--- config.mk ---
export PLATFORM = ihp-sg13g2
export DESIGN_NAME = neuron_mac_sequencer
export DESIGN_NICKNAME = d
export VERILOG_FILES = /design/src/rtl/nn_fp_pkg.sv /design/src/rtl/float_adder.sv /design/src/rtl/float_mult.sv /design/src/rtl/neuron_mac_datapath.sv /design/src/rtl/neuron_mac_sequencer.sv
export SDC_FILE = /design/constraint.sdc
export NUM_CORES = 2
export LEC_CHECK = 0
export BUFFER_PORTS_ARGS = -buffer_cell sg13g2_buf_2
export CORE_ASPECT_RATIO = 1.1
export CORE_MARGIN = 17
export CORE_UTILIZATION = 55
export CTS_BUF_LIST = sg13g2_buf_2
export DETAILED_ROUTE_END_ITERATION = 12
export PLACE_DENSITY = 0.7
export SLEW_MARGIN = 20
export SYNTH_ARGS = -nofsm -noshare
export SYNTH_HDL_FRONTEND = slang
export SYNTH_SLANG_ARGS = --single-unit
export TNS_END_PERCENT = 30
--- constraint.sdc ---
create_clock -name clk -period 8.2 [get_ports clk]
set_input_delay 0.41 -clock clk [delete_from_list [all_inputs] [get_ports clk]]
set_output_delay 0.41 -clock clk [all_outputs]
set_load 0.005 [all_outputs]
--- src/rtl/nn_fp_pkg.sv ---
// rtl/nn_fp_pkg.sv - FP32 constants, sequencer state encoding and ReLU helper
package nn_fp_pkg;

    localparam int          FP32_W        = 32;
    localparam logic [31:0] FP32_ZERO     = 32'h0000_0000;
    localparam logic [31:0] FP32_ONE      = 32'h3F80_0000;
    localparam int          FP32_SIGN_BIT = 31;
    localparam logic [31:0] FP32_QNAN     = 32'h7FC0_0000;

    typedef enum logic [1:0] {
        IDLE,
        RUN,
        DRAIN,
        OUT
    } seq_state_t;

    // Any value with the sign bit set (including -0.0 and negative NaN) clamps to +0.0
    function automatic logic [FP32_W-1:0] fp32_relu(input logic [FP32_W-1:0] x);
        return x[FP32_SIGN_BIT] ? FP32_ZERO : x;
    endfunction

endpackage

--- src/rtl/float_adder.sv ---
// rtl/float_adder.sv - combinational FP32 adder, round-to-nearest-even, subnormals flushed to zero
module float_adder
    import nn_fp_pkg::*;
(
    input  logic [FP32_W-1:0] a,
    input  logic [FP32_W-1:0] b,
    output logic [FP32_W-1:0] y
);

    logic        swap, sub, inc;
    logic        a_nan, b_nan, a_inf, b_inf, a_zero, b_zero;
    logic [31:0] big;
    logic [7:0]  e_sml, e_diff;
    logic [22:0] f_sml, frac;
    logic [26:0] m_big, m_sml, m_aln, m_norm;
    logic [27:0] m_sum;
    logic [24:0] m_rnd;
    logic [4:0]  lz;
    logic [9:0]  e_res;

    // Align the smaller operand with a sticky bit, add/subtract, normalise, round, resolve specials
    always_comb begin
        a_zero = (a[30:23] == 8'h00);
        b_zero = (b[30:23] == 8'h00);
        a_inf  = (a[30:23] == 8'hFF) && (a[22:0] == 23'h0);
        b_inf  = (b[30:23] == 8'hFF) && (b[22:0] == 23'h0);
        a_nan  = (a[30:23] == 8'hFF) && (a[22:0] != 23'h0);
        b_nan  = (b[30:23] == 8'hFF) && (b[22:0] != 23'h0);

        swap   = (b[30:0] > a[30:0]);
        big    = swap ? b : a;
        e_sml  = swap ? a[30:23] : b[30:23];
        f_sml  = swap ? a[22:0] : b[22:0];
        sub    = a[31] ^ b[31];
        e_diff = big[30:23] - e_sml;

        // Three extra low bits give guard, round and sticky positions
        m_big = {1'b1, big[22:0], 3'b000};
        m_sml = {1'b1, f_sml, 3'b000};
        if (e_diff > 8'd26) begin
            m_aln = 27'h1;
        end else begin
            m_aln = (m_sml >> e_diff) |
                    {26'h0, |(m_sml & ((27'h1 << e_diff) - 27'h1))};
        end

        m_sum = sub ? {1'b0, m_big - m_aln} : ({1'b0, m_big} + {1'b0, m_aln});

        lz = 5'd0;
        for (int i = 0; i < 27; i++) begin
            if (m_sum[i]) begin
                lz = 5'(26 - i);
            end
        end

        if (m_sum[27]) begin
            m_norm = {m_sum[27:2], m_sum[1] | m_sum[0]};
            e_res  = {2'b00, big[30:23]} + 10'd1;
        end else begin
            m_norm = m_sum[26:0] << lz;
            e_res  = {2'b00, big[30:23]} - {5'b00000, lz};
        end

        inc   = m_norm[2] & ((|m_norm[1:0]) | m_norm[3]);
        m_rnd = {1'b0, m_norm[26:3]} + {24'h0, inc};
        if (m_rnd[24]) begin
            e_res = e_res + 10'd1;
        end
        frac = m_rnd[24] ? m_rnd[23:1] : m_rnd[22:0];

        if (a_nan || b_nan || (a_inf && b_inf && sub)) begin
            y = FP32_QNAN;
        end else if (a_inf) begin
            y = a;
        end else if (b_inf) begin
            y = b;
        end else if (a_zero && b_zero) begin
            y = {a[31] & b[31], 31'h0};
        end else if (a_zero) begin
            y = b;
        end else if (b_zero) begin
            y = a;
        end else if (m_sum == 28'h0) begin
            y = FP32_ZERO;
        end else if ($signed(e_res) <= 10'sd0) begin
            y = {big[31], 31'h0};
        end else if ($signed(e_res) >= 10'sd255) begin
            y = {big[31], 8'hFF, 23'h0};
        end else begin
            y = {big[31], e_res[7:0], frac};
        end
    end

endmodule

--- src/rtl/float_mult.sv ---
// rtl/float_mult.sv - combinational FP32 multiplier, round-to-nearest-even, subnormals flushed to zero
module float_mult
    import nn_fp_pkg::*;
(
    input  logic [FP32_W-1:0] a,
    input  logic [FP32_W-1:0] b,
    output logic [FP32_W-1:0] y
);

    logic        sgn, a_nan, b_nan, a_inf, b_inf, a_zero, b_zero;
    logic        g, st, inc;
    logic [47:0] prod;
    logic [23:0] m_top;
    logic [24:0] m_rnd;
    logic [22:0] frac;
    logic [9:0]  e_res;

    // Multiply significands, normalise by at most one place, round, then resolve specials
    always_comb begin
        sgn    = a[31] ^ b[31];
        a_zero = (a[30:23] == 8'h00);
        b_zero = (b[30:23] == 8'h00);
        a_inf  = (a[30:23] == 8'hFF) && (a[22:0] == 23'h0);
        b_inf  = (b[30:23] == 8'hFF) && (b[22:0] == 23'h0);
        a_nan  = (a[30:23] == 8'hFF) && (a[22:0] != 23'h0);
        b_nan  = (b[30:23] == 8'hFF) && (b[22:0] != 23'h0);

        prod  = {24'h0, 1'b1, a[22:0]} * {24'h0, 1'b1, b[22:0]};
        e_res = {2'b00, a[30:23]} + {2'b00, b[30:23]} - 10'd127;
        if (prod[47]) begin
            m_top = prod[47:24];
            g     = prod[23];
            st    = |prod[22:0];
            e_res = e_res + 10'd1;
        end else begin
            m_top = prod[46:23];
            g     = prod[22];
            st    = |prod[21:0];
        end
        inc   = g & (st | m_top[0]);
        m_rnd = {1'b0, m_top} + {24'h0, inc};
        if (m_rnd[24]) begin
            e_res = e_res + 10'd1;
        end
        frac = m_rnd[24] ? m_rnd[23:1] : m_rnd[22:0];

        if (a_nan || b_nan || (a_inf && b_zero) || (b_inf && a_zero)) begin
            y = FP32_QNAN;
        end else if (a_inf || b_inf) begin
            y = {sgn, 8'hFF, 23'h0};
        end else if (a_zero || b_zero || ($signed(e_res) <= 10'sd0)) begin
            y = {sgn, 31'h0};
        end else if ($signed(e_res) >= 10'sd255) begin
            y = {sgn, 8'hFF, 23'h0};
        end else begin
            y = {sgn, e_res[7:0], frac};
        end
    end

endmodule

--- src/rtl/neuron_mac_datapath.sv ---
// rtl/neuron_mac_datapath.sv - shared multiplier/adder with product and accumulator registers
module neuron_mac_datapath
    import nn_fp_pkg::*;
(
    input  logic              clk,
    input  logic              rst,
    input  logic              beat,
    input  logic              first,
    input  logic [FP32_W-1:0] act,
    input  logic [FP32_W-1:0] wgt,
    output logic [FP32_W-1:0] acc
);

    logic [FP32_W-1:0] mult_y, add_y;
    logic [FP32_W-1:0] prod_q, prod_d, acc_q, acc_d;
    logic              prod_v_q, prod_v_d;
    logic              prod_first_q, prod_first_d;

    float_mult u_mult (
        .a (act),
        .b (wgt),
        .y (mult_y)
    );

    float_adder u_add (
        .a (acc_q),
        .b (prod_q),
        .y (add_y)
    );

    // Capture the product on a beat; the following cycle folds it into the accumulator.
    // The first product of an evaluation bypasses the adder so the old sum never leaks in.
    always_comb begin
        prod_v_d     = beat;
        prod_d       = beat ? mult_y : prod_q;
        prod_first_d = beat ? first  : prod_first_q;
        acc_d        = acc_q;
        if (prod_v_q) begin
            acc_d = prod_first_q ? prod_q : add_y;
        end
    end

    // Datapath registers
    always_ff @(posedge clk) begin
        if (rst) begin
            prod_q       <= FP32_ZERO;
            prod_v_q     <= 1'b0;
            prod_first_q <= 1'b0;
            acc_q        <= FP32_ZERO;
        end else begin
            prod_q       <= prod_d;
            prod_v_q     <= prod_v_d;
            prod_first_q <= prod_first_d;
            acc_q        <= acc_d;
        end
    end

    assign acc = acc_q;

endmodule

--- src/rtl/neuron_mac_sequencer.sv ---
// rtl/neuron_mac_sequencer.sv - serial MAC neuron sequencer; NEURON_MAC_RELU_EN enables ReLU on the result
module neuron_mac_sequencer
    import nn_fp_pkg::*;
#(
    parameter int N_INPUTS = 30,
    parameter int CNT_W    = $clog2(N_INPUTS + 1)
) (
    input  logic              clk,
    input  logic              rst,
    input  logic              start,
    output logic              busy,
    input  logic              s_valid,
    output logic              s_ready,
    input  logic [FP32_W-1:0] s_act,
    input  logic [FP32_W-1:0] s_wgt,
    output logic              out_valid,
    input  logic              out_ready,
    output logic [FP32_W-1:0] out_data,
    output logic [CNT_W-1:0]  beat_cnt
);

    localparam logic [CNT_W-1:0] LAST_IDX = CNT_W'(N_INPUTS - 1);

    seq_state_t        state_q, state_d;
    logic [CNT_W-1:0]  beat_cnt_q, beat_cnt_d;
    logic              first_q, first_d;
    logic              beat;
    logic [FP32_W-1:0] acc;

    assign beat = s_valid && s_ready;

    neuron_mac_datapath u_dp (
        .clk   (clk),
        .rst   (rst),
        .beat  (beat),
        .first (first_q),
        .act   (s_act),
        .wgt   (s_wgt),
        .acc   (acc)
    );

    // State register
    always_ff @(posedge clk) begin
        if (rst) begin
            state_q <= IDLE;
        end else begin
            state_q <= state_d;
        end
    end

    // Next state: DRAIN is a single cycle that lets the last product reach the accumulator
    always_comb begin
        state_d = state_q;
        case (state_q)
            IDLE:    if (start) state_d = RUN;
            RUN:     if (beat && (beat_cnt_q == LAST_IDX)) state_d = DRAIN;
            DRAIN:   state_d = OUT;
            OUT:     if (out_ready) state_d = IDLE;
            default: state_d = IDLE;
        endcase
    end

    // Outputs decoded from the state; the result is only driven while presented
    always_comb begin
        busy      = (state_q != IDLE);
        s_ready   = (state_q == RUN);
        out_valid = (state_q == OUT);
        out_data  = FP32_ZERO;
        if (state_q == OUT) begin
`ifdef NEURON_MAC_RELU_EN
            out_data = fp32_relu(acc);
`else
            out_data = acc;
`endif
        end
    end

    // Beat counter and first-product flag, both armed by start in IDLE
    always_comb begin
        beat_cnt_d = beat_cnt_q;
        first_d    = first_q;
        if ((state_q == IDLE) && start) begin
            beat_cnt_d = '0;
            first_d    = 1'b1;
        end else if (beat) begin
            beat_cnt_d = beat_cnt_q + 1'b1;
            first_d    = 1'b0;
        end
    end

    // Counter registers
    always_ff @(posedge clk) begin
        if (rst) begin
            beat_cnt_q <= '0;
            first_q    <= 1'b0;
        end else begin
            beat_cnt_q <= beat_cnt_d;
            first_q    <= first_d;
        end
    end

    assign beat_cnt = beat_cnt_q;

endmodule

==> impl_metrics.csv <==
group,metric,value,unit
outcome,status,"finished with violations",
grt,grt.total_usage,13.6,%
timing,tightest_slew,0.682,ns
hold_path,hp-start,"rst",
detailed_routing,num_vias,55400,
final_layout,syn2layout_area_growth,-5.69,%
placement,io_buffers,108,
clock_tree,max-clock-path-buffers,2,
worst_setup_path,worstReg2RegStart,"u_dp.acc[24]$_SDFFE_PP0P_",
timing,fmax,128,MHz
detailed_routing,ant_nets,0,
synthesis,syn_avg_cell_area,10.6,µm²
final_layout,layout.cells.non_filler,8065,
timing,min_period,7.81,ns
clock_tree,clkLatencyLatePin,0.35,ns
final_layout,final_area,83100,µm²
final_layout,final_util,52.5,%
timing,setup_tns,0,ns
worst_setup_path,crit_required,8.40,ns
final_layout,layout_common_cells,"nand2_1, xnor2_1, o21ai_1, nor2_1, buf_1",
synthesis,synth_area_leader_cell,"xnor2_1",
placement,place_area,82500,µm²
worst_setup_path,rrSetupSlack,0.39,ns
grt,grt_pass1_vias,50400,
detailed_routing,drt_wl_total,208000,µm
synthesis,synth-compound-area-share,23.1,%
timing,setup_viol,0,
job,maxCapViolCount,0,
clock_tree,htreeDepth,4,
timing,slew_violations,0,
detailed_routing,route.detailed.drc,0,
worst_setup_path,cp_common_cell,"a221oi_1",
placement,routabilityCongestion,0.618,
hold_path,holdPathStages,2,
worst_setup_path,worstSetupEndpointType,"flop",
synthesis,synthMuxAreaShare,4.23,%
die,initial_core_util,55.6,%
clock_tree,cts_tree,"done",
grt,antenna_found_initial,0,
die,io_pins,109,
final_layout,drive_gt1_share,3.05,%
timing,drv_fanout,1,
worst_setup_path,cp_slowest_cell,"a221oi_1",
final_layout,n_antenna_cell,0,
timing,hold_viol_final,0,
synthesis,ys.flop_type,"dfrbpq_1",
hold_path,hold_class,"input pin to flop",
worst_setup_path,critical_path_arrival,8.01,ns
final_layout,multiInputGateArea,71000,µm²
clock_tree,cts.sinks,74,
synthesis,yosys_register_bits,74,
final_layout,fill_cells,9980,
synthesis,synth_xor_area_share,18.5,%
synthesis,synth_top_area_share,13.7,%
die,die_x,416,µm
die,die_area,189000,µm²
detailed_routing,wl_per_cell,25.9,µm
synthesis,synth_comb_area_leader,"simple AND/OR/NAND/NOR gates",
clock_tree,clk_pin_slew,0.07,ns
die,rows,110,
worst_setup_path,slowest_delay,0.35,ns
worst_setup_path,startpoint_type,"flop",
grt,grt_start_max_net_pins,17,
clock_tree,cts-root-buf,"buf_2",
die,design.core.area,158000,µm²
synthesis,syn_area,88100,µm²
final_layout,final_nets,8130,
synthesis,ys_seq_area_share,4.11,%
outcome,failed_checks,"fanout limit",
die,taps,0,
hold_path,hold_end,"state_q[0]$_SDFFE_PP0P_",
worst_setup_path,r2r_cells,46,
worst_setup_path,path_class,"flop to flop",
synthesis,synth.distinct_cells,40,
synthesis,synth-simple-area-share,34.7,%
grt,grt_overflow,0,
synthesis,synth_warnings,1,
worst_setup_path,r2r-end,"u_dp.acc[21]$_SDFFE_PP0P_",
synthesis,synth_cells,8347,
detailed_routing,viasPerCell,6.87,
die,die_h,454,µm
timing,finalCritPeriodShare,95.3,%
placement,place_inst,7997,
timing,slew_headroom,72.8,%
grt,grt_first_pass_wirelength,321000,µm
detailed_routing,drtIter0Drc,4913,
clock_tree,cts_buffers,17,
detailed_routing,drt_pass1_iterations,5,
worst_setup_path,crit_path_max_fanout,8,
final_layout,final_common_cell,"nand2_1",
placement,dp_hpwl,177000,µm
synthesis,synthTopCellsByArea,"xnor2_1, nand2_1, o21ai_1",
final_layout,regArea,3630,µm²
timing,skew,0.0166,ns
critical path: cells and delay by family, from the launching register on:
| kind | cells | cell delay (ns) |
|---|---|---|
| AND/OR/NAND/NOR | 19 | 2.89 |
| AO/OA/AOI/OAI | 13 | 2.38 |
| buffers and inverters | 11 | 1.59 |
| multiplexers | 2 | 0.38 |
| flip-flops | 1 | 0.25 |
| XOR/XNOR | 1 | 0.16 |
area by class of cell:
class | instances | share of cell area (%)
sequential | 74 | 4.37
tie | 74 | 0.646
timing repair buffer | 827 | 7.77
multi-input combinational | 6827 | 85.4
clock inverter | 6 | 0.0393
inverter | 240 | 1.57
clock buffer | 17 | 0.186
cells by family (layout without fill, tap and decap cells):
family / Yosys count / after routing
DFF: 74 / 74
other: 1 / 74
AOI/OAI and AO/OA: 1992 / 1992
and+or+nand+nor: 3542 / 3542
xor gates and xnor gates: 1125 / 1125
muxes: 168 / 168
buffers and inverters: 1445 / 1090
through the flow:
step / hold WS, ns / setup slack (ns)
after floorplan: 0.274 / 1.75
after global placement: 0.297 / 0.191
after detailed placement: 0.308 / 0.0457
after CTS: 0.187 / 0.119
after global routing: 0.157 / -0.0287
final: 0.206 / 0.387
layer usage:
metal,vias up,wire length [µm],share of wire [%],GRT usage (%)
Metal1,27200,-,-,-
Metal4,104,22000,11,1.47
Metal2,25200,98200,47,33.3
Metal3,2900,87500,42,20.7
Metal5,-,750,0.36,0.0288
repair_timing:
item	CTS	global route
setup buffers	0	45
hold endpoints to repair	0	0
setup endpoints to repair	0	61
resized for setup	0	16
hold buffers	0	0
sequential cells by signal (all words and copies together) (netlist names):
signal             cells
beat_cnt               5
first_q                1
state_q                2
u_dp.acc              32
u_dp.prod_first_q      1
u_dp.prod_q           32
u_dp.prod_v_q          1
cell usage after synthesis, drive strengths merged, types with 40 or more instances:
cell type  instances
a21o             212
a21oi            568
a221oi           192
a22oi            203
and2             304
and3              65
and4              49
buf             1205
dfrbpq            74
inv              240
mux2             134
nand2           1121
nand2b           234
nand3            197
nand3b            59
nand4            161
nor2             667
nor2b            153
nor3             179
nor4             102
o21ai            817
or2              186
or3               40
xnor2            834
xor2             291
how the worst max path moves through the flow:
stage / startpoint / cells after the start / endpoint
after CTS: u_dp.acc[24]$_SDFFE_PP0P_ / 42 / u_dp.acc[30]$_SDFFE_PP0P_
after floorplan: u_dp.acc[23]$_SDFFE_PP0P_ / 58 / u_dp.acc[18]$_SDFFE_PP0P_
after global placement: u_dp.acc[24]$_SDFFE_PP0P_ / 42 / u_dp.acc[15]$_SDFFE_PP0P_
after detailed placement: s_act[2] / 44 / u_dp.prod_q[2]$_SDFFE_PP0P_
after global routing: u_dp.acc[24]$_SDFFE_PP0P_ / 50 / u_dp.acc[21]$_SDFFE_PP0P_
final: u_dp.acc[24]$_SDFFE_PP0P_ / 46 / u_dp.acc[21]$_SDFFE_PP0P_
Power is not shown: default switching activity piles up to over one toggle a cycle in this logic, so the estimate is an artifact.
